**src/rtl/jesd_link_supervisor.sv**
```systemverilog
// JESD204B ADC link supervisor: LMFC generation aligned to SYSREF, aligner reset
// sequencing, SYNC~ combining, alignment/error monitoring and bounded resync.
module jesd_link_supervisor #(
    parameter int unsigned NUM_LINKS   = 2,
    parameter int unsigned LMFC_PERIOD = 16,
    parameter bit          SYSREF_REQ  = 1'b1,
    parameter int unsigned RST_CYCLES  = 4,
    parameter int unsigned TIMEOUT     = 1048576,
    parameter int unsigned ERR_WINDOW  = 4096,
    parameter int unsigned ERR_THRESH  = 8,
    parameter int unsigned MAX_RETRY   = 15
) (
    input  logic                 clk,
    input  logic                 rst,
    input  logic                 enable_i,
    input  logic                 sysref_i,
    input  logic [NUM_LINKS-1:0] link_sync_n_i,
    input  logic [NUM_LINKS-1:0] link_aligned_i,
    input  logic [NUM_LINKS-1:0] link_err_i,
    output logic                 lmfc_edge_o,
    output logic [NUM_LINKS-1:0] link_rst_o,
    output logic                 sync_n_out_o,
    output logic                 linked_o,
    output logic                 fault_o,
    output logic                 sysref_err_o,
    output logic [3:0]           retry_cnt_o,
    output logic [2:0]           state_o
);

    localparam int unsigned CW = (LMFC_PERIOD > 1) ? $clog2(LMFC_PERIOD) : 1;
    localparam int unsigned RW = (RST_CYCLES > 1) ? $clog2(RST_CYCLES) : 1;
    localparam int unsigned TW = (TIMEOUT > 1) ? $clog2(TIMEOUT) : 1;
    localparam int unsigned WW = (ERR_WINDOW > 1) ? $clog2(ERR_WINDOW) : 1;
    localparam int unsigned EW = $clog2(ERR_THRESH + 1);

    typedef enum logic [2:0] {
        S_IDLE        = 3'd0,
        S_WAIT_SYSREF = 3'd1,
        S_RESET_LINKS = 3'd2,
        S_WAIT_SYNC   = 3'd3,
        S_WAIT_ALIGN  = 3'd4,
        S_RUN         = 3'd5,
        S_FAULT       = 3'd6
    } state_t;

    state_t               state_q;
    logic                 sysref_q, lmfc_q, sync_n_q, linked_q, fault_q, sysref_err_q;
    logic [CW-1:0]        cnt_q, cnt_d;
    logic [RW-1:0]        rst_cnt_q;
    logic [TW-1:0]        to_cnt_q;
    logic [WW-1:0]        win_cnt_q;
    logic [EW-1:0]        err_cnt_q, err_cnt_d;
    logic [NUM_LINKS-1:0] seen_q, seen_d, link_rst_q;
    logic [3:0]           retry_q;

    logic rise, lmfc_last, sync_all, to_hit, err_trip, win_wrap, resync, retry_max, enter_rst;

    always_comb begin
        rise      = sysref_i & ~sysref_q;
        lmfc_last = (cnt_q == CW'(LMFC_PERIOD - 1));
        cnt_d     = (rise || lmfc_last) ? '0 : cnt_q + 1'b1;
        sync_all  = &link_sync_n_i;
        seen_d    = seen_q | link_aligned_i;
        to_hit    = (to_cnt_q == TW'(TIMEOUT - 1));
        win_wrap  = (win_cnt_q == WW'(ERR_WINDOW - 1));
        err_cnt_d = err_cnt_q;
        if (|link_err_i && err_cnt_q != EW'(ERR_THRESH))
            err_cnt_d = err_cnt_q + 1'b1;
        // threshold is judged on the incremented count, ahead of any window wrap
        err_trip  = |link_err_i && (err_cnt_d == EW'(ERR_THRESH));
        retry_max = (retry_q == 4'(MAX_RETRY));
        resync    = 1'b0;
        case (state_q)
            S_WAIT_SYNC:  resync = !sync_all && to_hit;
            S_WAIT_ALIGN: resync = !(&seen_d) && (to_hit || !sync_all);
            S_RUN:        resync = err_trip || !sync_all;
            default:      resync = 1'b0;
        endcase
        enter_rst = (state_q == S_IDLE && !SYSREF_REQ)
                 || (state_q == S_WAIT_SYSREF && rise)
                 || (resync && !retry_max);
    end

    always_ff @(posedge clk) begin
        if (rst) begin
            state_q      <= S_IDLE;
            sysref_q     <= 1'b0;
            cnt_q        <= '0;
            lmfc_q       <= 1'b0;
            link_rst_q   <= '1;
            sync_n_q     <= 1'b1;
            linked_q     <= 1'b0;
            fault_q      <= 1'b0;
            sysref_err_q <= 1'b0;
            retry_q      <= '0;
            rst_cnt_q    <= '0;
            to_cnt_q     <= '0;
            win_cnt_q    <= '0;
            err_cnt_q    <= '0;
            seen_q       <= '0;
        end else begin
            sysref_q <= sysref_i;
            cnt_q    <= cnt_d;
            lmfc_q   <= rise | lmfc_last;
            if (!enable_i) begin
                state_q      <= S_IDLE;
                link_rst_q   <= '1;
                sync_n_q     <= 1'b1;
                linked_q     <= 1'b0;
                fault_q      <= 1'b0;
                sysref_err_q <= 1'b0;
                retry_q      <= '0;
                rst_cnt_q    <= '0;
                to_cnt_q     <= '0;
                win_cnt_q    <= '0;
                err_cnt_q    <= '0;
                seen_q       <= '0;
            end else begin
                if (rise && !lmfc_last && state_q != S_WAIT_SYSREF)
                    sysref_err_q <= 1'b1;
                case (state_q)
                    S_IDLE: if (SYSREF_REQ) state_q <= S_WAIT_SYSREF;
                    S_WAIT_SYSREF: ;
                    S_RESET_LINKS: begin
                        if (rst_cnt_q == RW'(RST_CYCLES - 1)) begin
                            state_q    <= S_WAIT_SYNC;
                            link_rst_q <= '0;
                            to_cnt_q   <= '0;
                        end else begin
                            rst_cnt_q <= rst_cnt_q + 1'b1;
                        end
                    end
                    S_WAIT_SYNC: begin
                        sync_n_q <= sync_all;
                        if (sync_all) begin
                            state_q  <= S_WAIT_ALIGN;
                            to_cnt_q <= '0;
                        end else begin
                            to_cnt_q <= to_cnt_q + 1'b1;
                        end
                    end
                    S_WAIT_ALIGN: begin
                        sync_n_q <= sync_all;
                        seen_q   <= seen_d;
                        if (&seen_d) begin
                            state_q  <= S_RUN;
                            linked_q <= 1'b1;
                            to_cnt_q <= '0;
                        end else begin
                            to_cnt_q <= to_cnt_q + 1'b1;
                        end
                    end
                    S_RUN: begin
                        sync_n_q  <= sync_all;
                        win_cnt_q <= win_wrap ? '0 : win_cnt_q + 1'b1;
                        err_cnt_q <= win_wrap ? '0 : err_cnt_d;
                    end
                    S_FAULT: ;
                    default: state_q <= S_IDLE;
                endcase
                if (resync) begin
                    linked_q <= 1'b0;
                    if (retry_max) begin
                        state_q    <= S_FAULT;
                        fault_q    <= 1'b1;
                        link_rst_q <= '1;
                        sync_n_q   <= 1'b1;
                    end else begin
                        retry_q <= retry_q + 1'b1;
                    end
                end
                // entry into RESET_LINKS overrides whatever the state arms above chose
                if (enter_rst) begin
                    state_q    <= S_RESET_LINKS;
                    link_rst_q <= '1;
                    sync_n_q   <= 1'b0;
                    rst_cnt_q  <= '0;
                    to_cnt_q   <= '0;
                    win_cnt_q  <= '0;
                    err_cnt_q  <= '0;
                    seen_q     <= '0;
                end
            end
        end
    end

    assign lmfc_edge_o  = lmfc_q;
    assign link_rst_o   = link_rst_q;
    assign sync_n_out_o = sync_n_q;
    assign linked_o     = linked_q;
    assign fault_o      = fault_q;
    assign sysref_err_o = sysref_err_q;
    assign retry_cnt_o  = retry_q;
    assign state_o      = state_q;

endmodule

```
**config.mk**
```make
export PLATFORM = ihp-sg13g2
export DESIGN_NAME = jesd_link_supervisor
export DESIGN_NICKNAME = d
export VERILOG_FILES = /design/src/rtl/jesd_link_supervisor.sv
export SDC_FILE = /design/constraint.sdc
export NUM_CORES = 1
export LEC_CHECK = 0
export BUFFER_PORTS_ARGS = -buffer_cell sg13g2_buf_2
export CAP_MARGIN = 25
export CORE_ASPECT_RATIO = 0.5
export CORE_MARGIN = 20
export CORE_UTILIZATION = 45
export CTS_BUF_LIST = sg13g2_buf_4
export DETAILED_ROUTE_END_ITERATION = 12
export MAX_ROUTING_LAYER = Metal4
export PLACE_DENSITY_LB_ADDON = 0.25
export SETUP_SLACK_MARGIN = 0.1
export SLEW_MARGIN = 0
export SYNTH_ARGS = -nofsm -noshare
export SYNTH_HDL_FRONTEND = slang
export SYNTH_SLANG_ARGS = --single-unit
```
**constraint.sdc**
```tcl
create_clock -name clk -period 1.5 [get_ports clk]
set_input_delay 0.225 -clock clk [delete_from_list [all_inputs] [get_ports clk]]
set_output_delay 0.225 -clock clk [all_outputs]
set_load 0.01 [all_outputs]
```
==> results of run 1 <==
==> state kept, by name, indices dropped and copies added, names as in the netlist, 2 cells and up <==
name and count:
retry_cnt_o 4, err_cnt_q 4, to_cnt_q 20, seen_q 2, win_cnt_q 12, cnt_q 4
state_o 3, rst_cnt_q 2, link_rst_o 2
==> worst max-delay path by stage <==
| stage | start | endpoint | slack (ns) | cells after the start |
|---|---|---|---|---|
| 5_1_grt | to_cnt_q[3]$_SDFFE_PP0P_ | to_cnt_q[2]$_SDFFE_PP0P_ | -0.13 | 9 |
| 4_1_cts | to_cnt_q[3]$_SDFFE_PP0P_ | win_cnt_q[1]$_SDFFE_PP0P_ | 0.05 | 9 |
| 6_report | to_cnt_q[3]$_SDFFE_PP0P_ | to_cnt_q[15]$_SDFFE_PP0P_ | -0.00007 | 9 |
| 3_5_place_dp | to_cnt_q[2]$_SDFFE_PP0P_ | err_cnt_q[0]$_SDFFE_PP0P_ | 0.003 | 9 |
| 3_3_place_gp | link_aligned_i[0] | to_cnt_q[19]$_SDFFE_PP0P_ | 0.05 | 9 |
| 2_1_floorplan | to_cnt_q[0]$_SDFFE_PP0P_ | err_cnt_q[0]$_SDFFE_PP0P_ | 0.11 | 9 |
==> kinds of logic after synthesis <==
group,after synthesis,synth area share (%)
and+or+nand+nor,159,24.9
DFF,59,51.4
other,1,0.129
muxes,1,0.323
AOI/OAI and AO/OA,80,13.6
buffers and inverters,32,4.94
xor gates and xnor gates,18,4.65
==> placed cells by master (no fill, tap or decap), drive strengths merged <==
master / n
nor3: 17
or4: 1
nor2: 49
xor2: 11
nor2b: 7
and2: 11
mux2: 1
buf: 96
xnor2: 7
tiehi: 59
o21ai: 30
nand4: 9
or2: 5
dfrbpq: 59
a21o: 5
a22oi: 7
inv: 21
or3: 1
nand2: 25
nand3: 15
a21oi: 36
nand3b: 5
and3: 7
a221oi: 2
and4: 1
nor4: 1
nand2b: 5
==> worst max-delay path, delay by kind of cell (launching register included) <==
kind | cells | cell delay (ns)
simple gates | 5 | 0.62
compound gates | 2 | 0.31
buf+inv | 2 | 0.28
flops | 1 | 0.19
==> cell type report <==
class	count	area share, %
sequential	59	40.7
multi-input combinational	258	36.5
timing repair buffer	79	11.6
tie	59	6.01
clock buffer	17	3.47
inverter	16	1.22
clock inverter	5	0.382
==> per-layer routing <==
metal	up-vias	GRT usage [%]	wire length, µm	share of wire (%)
Metal3	37	9.30	4130	41
Metal2	1201	14.6	5680	57
Metal5	-	-	0	0
Metal4	0	0	163	1.6
Metal1	1468	-	-	-
==> per-stage QoR <==
step / hold slack (ns) / util [%]
3_5_place_dp: 0.282 / 53.8
6_report: 0.110 / 59.6
5_1_grt: 0.0742 / 59.6
2_1_floorplan: 0.260 / -
3_3_place_gp: 0.273 / 53.8
4_1_cts: 0.0954 / 58.5
==> power breakdown <==
group | internal (W) | switching, W
Clock | 0.000420 | 0.000368
Sequential | 0.00213 | 0.00000646
Combinational | 0.0000532 | 0.0000755
==> repair_timing <==
item                                    4_1_cts  5_1_grt
pin swaps                                    24        6
hold buffers                                  0        0
gates resized for setup                      37       16
setup buffers                                11        4
endpoints found under the setup margin       46       52
==> flow_metrics.py, run 1 <==
metrics = {
    "logic_synthesis": {
        "yosysSeqAreaShare_pct": 51.4,
        "synth.most_common_cell": "dfrbpq_1",
        "yosysTopAreaCell": "dfrbpq_1",
        "netlist_instances": 350,
        "yosys-top-cells-count": "dfrbpq_1, nor2_1, a21oi_1",
        "synthDistinctLibCells": 33,
        "avgSynthCellArea_um2": 16.1,
        "ys_warn_count": 1,
        "synth_area_um2": 5620,
        "synthDominantCellAreaShare_pct": 51.4,
        "synth-seq-cells": 59,
        "synth_flop_cell": "dfrbpq_1",
        "synthTopCellsByArea": "dfrbpq_1, nor2_1, a21oi_1",
    },
    "min_path": {
        "hold_depth": 2,
        "hp-class": "in2reg",
        "min-delay-start": "sysref_i",
        "holdPathEnd": "sysref_q$_SDFF_PP0_",
    },
    "sta": {
        "hold_violations": 0,
        "fin_crit_sh_pct": 100,
        "slew_violations": 0,
        "rsz0062_at_grt": "true",
        "drv_fanout": 1,
        "min_period_ns": 1.50,
        "clock-skew-final_ns": 0.00529,
        "tns_ns": -0.0000722,
        "relSlewSlack_pct": 82.3,
        "finalWorstSetupSlack_ns": -0.0000722,
        "tightest_slew_ns": 0.443,
        "setup_viol": 1,
        "timing.fmax_mhz": 667,
    },
    "placement": {
        "place_ws_ns": 0.00309,
        "post_dp_cell_area_um2": 6420,
        "dpl.hpwl_mm": 7.25,
        "io_buffers": 23,
        "place_congestion": 0.613,
        "placed_cells": 456,
    },
    "clocking": {
        "htreeDepth": 4,
        "cts_tree": "done",
        "ctsLongestPathBuffers": 2,
        "clk_pin_slew_ns": 0.04,
        "clkLatencyLatePin_ns": 0.28,
        "numCtsBuffers": 17,
        "clock-sinks": 59,
        "clockRootBuffer": "buf_4",
    },
    "cells_and_area": {
        "synthToLayoutAreaGrowth_pct": 26.6,
        "fin_cells": 493,
        "antenna_cells": 0,
        "seqCellArea_um2": 2900,
        "fin_area_um2": 7120,
        "fill_cells": 679,
        "multi_input_area_um2": 2600,
        "drive_gt1_share_pct": 19.9,
        "nNetsFinal": 500,
    },
    "floorplanning": {
        "die-area_um2": 23600,
        "rows": 20,
        "num_tap_cells": 0,
        "start_util_pct": 47.1,
        "fp.dieH_um": 119,
        "fp.coreArea_um2": 11900,
        "die_w_um": 198,
        "num_io_pins": 24,
    },
    "critical_path": {
        "critPathKind": "reg2reg",
        "start_kind": "register",
        "endpoint_kind": "register",
        "arrival_ns": 1.66,
        "cp_cell_sequence": "nand4_1, nor3_2, nand4_1, nor2_1, a221oi_1, o21ai_1, buf_4, buf_2, nor2_1",
        "rr_startpoint": "to_cnt_q[3]$_SDFFE_PP0P_",
        "cp.required_ns": 1.66,
        "critical-path-slowest-cell": "dfrbpq_2",
        "ff2ff_path_depth": 9,
        "slowest_delay_ns": 0.19,
        "rrSetupSlack_ns": -0.00007,
        "critPathMaxFanout": 7,
        "r2r-end": "to_cnt_q[15]$_SDFFE_PP0P_",
    },
    "pwr": {
        "leakagePower_nw": 325,
        "ir_worst_vdd_mv": 4.01,
        "p_per_area_nw_per_um2": 429,
        "finalPower_w": 0.00305,
    },
    "drt": {
        "drtAntennaViolNets": 0,
        "drt_iter0_markers": 131,
        "drt_wl_total_mm": 9.97,
        "detail_route.wl_per_cell_um": 20.2,
        "viasPerCell": 5.49,
        "drc": 0,
        "drtPass1Iterations": 4,
        "num_vias": 2706,
    },
    "status": {
        "status": "finished, violations left",
        "violations": "max-fanout violations, negative setup slack",
    },
    "grt": {
        "grt_max_degree": 17,
        "track_usage_pct": 8.09,
        "grt_pass1_wl_mm": 15.8,
        "grt_overflow": 0,
        "antenna_found_initial": 0,
        "grt_pass1_vias": 2771,
    },
    "run": {
        "maxCapViolations": 0,
    },
}
Note: power is estimated with default switching activity, not from simulation.
==> run 2: changes to the inputs <==
Settings changed: PLACE_DENSITY set to 0.67, PLACE_DENSITY_LB_ADDON 0.25 to unset.
==> flow_metrics.py, run 2 (synthesis gave the netlist of run 1 again) <==
metrics = {
    "status": {
        "status": "finished, violations left",
        "violations": "max-fanout violations",
    },
    "sta": {
        "timing.fmax_mhz": 670,
        "setup_viol": 0,
        "min_period_ns": 1.49,
        "relSlewSlack_pct": 90.7,
        "tightest_slew_ns": 0.232,
        "finalWorstSetupSlack_ns": 0.00705,
        "clock-skew-final_ns": 0.00476,
        "hold_violations": 0,
        "tns_ns": 0,
        "drv_fanout": 1,
        "rsz0062_at_grt": "true",
        "fin_crit_sh_pct": 99.5,
        "slew_violations": 0,
    },
    "drt": {
        "detail_route.wl_per_cell_um": 20.3,
        "drt_wl_total_mm": 10.2,
        "drtPass1Iterations": 4,
        "drtAntennaViolNets": 0,
        "drc": 0,
        "num_vias": 2733,
        "viasPerCell": 5.42,
        "drt_iter0_markers": 164,
    },
    "floorplanning": {
        "num_tap_cells": 0,
        "die-area_um2": 23600,
        "fp.dieH_um": 119,
        "rows": 20,
        "die_w_um": 198,
        "start_util_pct": 47.1,
        "num_io_pins": 24,
        "fp.coreArea_um2": 11900,
    },
    "clocking": {
        "clockRootBuffer": "buf_4",
        "clkLatencyLatePin_ns": 0.28,
        "cts_hold_buffers": 0,
        "clock-sinks": 59,
        "htreeDepth": 4,
        "cts_tree": "done",
        "ctsLongestPathBuffers": 2,
        "numCtsBuffers": 17,
        "clk_pin_slew_ns": 0.04,
    },
    "critical_path": {
        "rrSetupSlack_ns": 0.007,
        "critPathMaxFanout": 8,
        "endpoint_kind": "register",
        "start_kind": "register",
        "critPathKind": "reg2reg",
        "cp_common_cell": "nand4_1",
        "cp.required_ns": 1.66,
        "arrival_ns": 1.65,
        "r2r-end": "to_cnt_q[2]$_SDFFE_PP0P_",
        "ff2ff_path_depth": 10,
        "slowest_delay_ns": 0.19,
        "rr_startpoint": "to_cnt_q[2]$_SDFFE_PP0P_",
        "critical-path-slowest-cell": "dfrbpq_1",
        "cp_cell_sequence": "nand4_1, nor3_2, nand4_1, nor2_1, a221oi_1, o21ai_1, buf_2, buf_8, buf_16, a21oi_2",
    },
    "cells_and_area": {
        "final_common_cell": "tiehi",
        "nNetsFinal": 511,
        "fin_area_um2": 7250,
        "layout_common_cells": "tiehi, dfrbpq_1, buf_1, o21ai_1, buf_2",
        "antenna_cells": 0,
        "drive_gt1_share_pct": 21.2,
        "synthToLayoutAreaGrowth_pct": 28.9,
        "regMostFlops": "to_cnt_q",
        "largest_register_ff_count": 20,
        "top_regs": "to_cnt_q (20), win_cnt_q (12)",
        "fin_cells": 504,
    },
    "pwr": {
        "sw_frac_of_total_pct": 15.2,
        "pwr-share-clk_pct": 26.1,
        "intPower_w": 0.00261,
        "finalPower_w": 0.00308,
        "comb_power_share_pct": 4.5,
        "ir_worst_vdd_mv": 5.03,
        "p_sw_w": 0.000469,
        "p_per_area_nw_per_um2": 424,
        "leakagePower_nw": 325,
        "power_frac_seq_pct": 69.4,
    },
    "placement": {
        "placed_cells": 470,
        "io_buffers": 23,
        "post_dp_cell_area_um2": 6530,
        "place_congestion": 0.612,
        "place_ws_ns": -0.114,
        "dpl.hpwl_mm": 7.36,
    },
    "grt": {
        "grt_max_degree": 17,
        "grt_pass1_wl_mm": 16.2,
        "grt_overflow": 0,
        "antenna_found_initial": 0,
        "grt_pass1_vias": 2725,
        "track_usage_pct": 8.35,
    },
    "min_path": {
        "holdPathEnd": "sysref_q$_SDFF_PP0_",
        "hold_depth": 2,
        "min-delay-start": "sysref_i",
        "hp-class": "in2reg",
    },
    "run": {
        "maxCapViolations": 0,
    },
}
==> run 2: metal layers <==
metal,up-vias,track usage [%],wire length (µm)
Metal1,1491,-,-
Metal2,1188,16.1,5950
Metal3,54,8.80,4060
Metal4,0,0,230
Metal5,-,-,0
==> run 2: how the worst max path moves through the flow <==
stage	start	end	cells past startpoint
2_1_floorplan	to_cnt_q[0]$_SDFFE_PP0P_	err_cnt_q[0]$_SDFFE_PP0P_	9
5_1_grt	to_cnt_q[6]$_SDFFE_PP0P_	to_cnt_q[12]$_SDFFE_PP0P_	10
3_3_place_gp	link_sync_n_i[1]	sync_n_out_o$_SDFF_PP1_	10
4_1_cts	to_cnt_q[0]$_SDFFE_PP0P_	to_cnt_q[14]$_SDFFE_PP0P_	10
6_report	to_cnt_q[2]$_SDFFE_PP0P_	to_cnt_q[2]$_SDFFE_PP0P_	10
3_5_place_dp	link_sync_n_i[1]	sync_n_out_o$_SDFF_PP1_	10
==> run 2: what timing repair did <==
item	in CTS	in global routing
endpoints found under the setup margin	52	52
pin swaps	36	10
resized for setup	55	7
setup buffers	6	6
==> run 2: worst max-delay path, delay by kind of cell, from the launching register on <==
family                 cells  cell delay [ns]
buffers and inverters      3             0.30
flip-flops                 1             0.19
AND/OR/NAND/NOR            4             0.58
AO/OA/AOI/OAI              3             0.31
==> run 2: through the flow <==
step	utilization (%)	hold WS (ns)
finish	60.7	0.111
global route	60.7	0.0746
CTS	60.0	0.0911
detailed placement	54.7	0.288
global placement	54.7	0.273
floorplan	-	0.260
==> run 2: final cells by class <==
cell class                 count  area (µm²)
inverter                      16        87.1
tie                           59         428
fill                         644        4690
clock inverter                 5        27.2
timing repair buffer          90         931
multi-input combinational    258        2640
clock buffer                  17         247
sequential                    59        2890
==> run 2: power groups by stage <==
| stage | logic [W] | registers [W] | clock network [W] |
|---|---|---|---|
| after floorplan | 0.0000701 | 0.00216 | 0 |
| after global placement | 0.000100 | 0.00216 | 0 |
| after detailed placement | 0.000102 | 0.00216 | 0 |
| after CTS | 0.000130 | 0.00213 | 0.000834 |
| after global routing | 0.000151 | 0.00213 | 0.000903 |
| final | 0.000138 | 0.00214 | 0.000804 |
==> run 3: changes to the inputs <==
Settings changed: CORE_ASPECT_RATIO 0.5 to 0.8.
==> flow_metrics.py, run 3 (synthesis gave the netlist of run 1 again) <==
metrics = {
    "status": {
        "status": "finished, violations left",
        "violations": "max-fanout violations",
    },
    "critical_path": {
        "critical-path-slowest-cell": "dfrbpq_1",
        "worst-path-buf-inv": 2,
        "endpoint_kind": "register",
        "cp.required_ns": 1.67,
        "cp_cell_sequence": "nand3_1, nor3_2, nand4_1, nor2_1, a221oi_1, buf_2, buf_8, or4_1, and3_1",
        "cp.depth": 9,
        "ff2ff_path_depth": 9,
        "slowest_delay_ns": 0.20,
        "start_kind": "register",
        "critPathTopFamily": "simple AND/OR/NAND/NOR gates",
        "critPathKind": "reg2reg",
        "critPathMaxFanout": 6,
        "arrival_ns": 1.61,
    },
    "sta": {
        "tns_ns": 0,
        "setup_viol": 0,
        "slew_violations": 0,
        "relSlewSlack_pct": 89.5,
        "timing.fmax_mhz": 696,
        "min_period_ns": 1.44,
        "finalWorstSetupSlack_ns": 0.0630,
        "tightest_slew_ns": 0.263,
        "hold_violations": 0,
        "fin_crit_sh_pct": 95.8,
        "drv_fanout": 1,
        "rsz0062_at_grt": "true",
        "clock-skew-final_ns": 0.0101,
    },
    "cells_and_area": {
        "final_common_cell": "tiehi",
        "largest_register_ff_count": 20,
        "top_regs": "to_cnt_q (20), win_cnt_q (12)",
        "fin_cells": 500,
        "regMostFlops": "to_cnt_q",
        "antenna_cells": 0,
        "drive_gt1_share_pct": 18.8,
        "synthToLayoutAreaGrowth_pct": 27.6,
        "nNetsFinal": 507,
        "layout_common_cells": "tiehi, dfrbpq_1, buf_1, nor2_1, o21ai_1",
        "fin_area_um2": 7180,
    },
    "clocking": {
        "ctsLongestPathBuffers": 2,
        "clock-sinks": 59,
        "htreeDepth": 4,
        "clkLatencyLatePin_ns": 0.29,
        "clk_pin_slew_ns": 0.04,
        "clockRootBuffer": "buf_4",
        "numCtsBuffers": 17,
        "cts_tree": "done",
    },
    "placement": {
        "dpl.hpwl_mm": 6.93,
        "placed_cells": 459,
        "post_dp_cell_area_um2": 6430,
        "place_congestion": 0.553,
        "place_ws_ns": -0.0394,
        "io_buffers": 23,
    },
    "floorplanning": {
        "num_tap_cells": 0,
        "num_io_pins": 24,
        "die_w_um": 165,
        "fp.coreArea_um2": 11800,
        "start_util_pct": 47.7,
        "fp.dieH_um": 140,
        "rows": 25,
        "die-area_um2": 23100,
    },
    "drt": {
        "drtPass1Iterations": 4,
        "drt_iter0_markers": 120,
        "num_vias": 2695,
        "drt_wl_total_mm": 9.69,
        "viasPerCell": 5.39,
        "drtAntennaViolNets": 0,
        "detail_route.wl_per_cell_um": 19.4,
        "drc": 0,
    },
    "min_path": {
        "hold_depth": 2,
        "hp-class": "in2reg",
    },
    "grt": {
        "grt_pass1_wl_mm": 14.8,
        "grt_pass1_vias": 2611,
        "grt_max_degree": 17,
        "track_usage_pct": 7.80,
        "grt_overflow": 0,
        "antenna_found_initial": 0,
    },
    "pwr": {
        "ir_worst_vdd_mv": 4.45,
        "leakagePower_nw": 324,
        "p_per_area_nw_per_um2": 428,
    },
    "run": {
        "maxCapViolations": 0,
    },
}
-- run 3: worst register-to-register path: stages (launching register included) --
cell and delay (ns):
dfrbpq_1 0.20, nand3_1 0.15, nor3_2 0.12, nand4_1 0.15, nor2_1 0.13, a221oi_1 0.12, buf_2 0.15, buf_8 0.10
or4_1 0.15, and3_1 0.08
-- run 3: path summary, 6_finish.rpt --
check	endpoint	from	slack, ns
setup reg to reg	retry_cnt_o[2]$_SDFFE_PP0P_	to_cnt_q[6]$_SDFFE_PP0P_	0.06
hold / removal	sysref_q$_SDFF_PP0_	sysref_i	0.11
setup / recovery	retry_cnt_o[2]$_SDFFE_PP0P_	to_cnt_q[6]$_SDFFE_PP0P_	0.06
hold reg to reg	seen_q[1]$_SDFFE_PP0P_	seen_q[1]$_SDFFE_PP0P_	0.30
-- run 3: through the flow --
stage               hold slack [ns]  utilization, %  power, W
floorplan                     0.260               -   0.00223
global placement              0.272            54.5   0.00226
global route                 0.0828            60.9   0.00317
finish                        0.108            60.9   0.00307
detailed placement            0.280            54.5   0.00226
CTS                          0.0984            57.9   0.00306
-- run 3: layer usage --
metal / global-route usage (%) / wire length, µm / up-vias / part of all wire (%)
Metal5: - / 0 / - / 0
Metal4: 0 / 198 / 0 / 2.0
Metal3: 8.98 / 4070 / 50 / 42
Metal2: 14.1 / 5420 / 1160 / 56
Metal1: - / - / 1485 / -
-- run 3: final cells by class --
cell class | count | area [µm²]
clock buffer | 17 | 247
clock inverter | 5 | 27.2
fill | 619 | 4620
inverter | 16 | 87.1
multi-input combinational | 258 | 2600
sequential | 59 | 2900
tie | 59 | 428
timing repair buffer | 86 | 896
-- run 3: what timing repair did --
item                       4_1_cts  5_1_grt
hold buffers                     0        0
setup endpoints to repair       39       50
setup buffers                    9       10
resized for setup               11       43
pin swaps                        7       23
gates cloned                     0        0
-- run 3: report_power, final --
group | switching (W) | internal [W] | total (W)
sequential | 0.00000729 | 0.00213 | 0.00214
clock | 0.000382 | 0.000421 | 0.000803
combinational | 0.0000729 | 0.0000592 | 0.000132
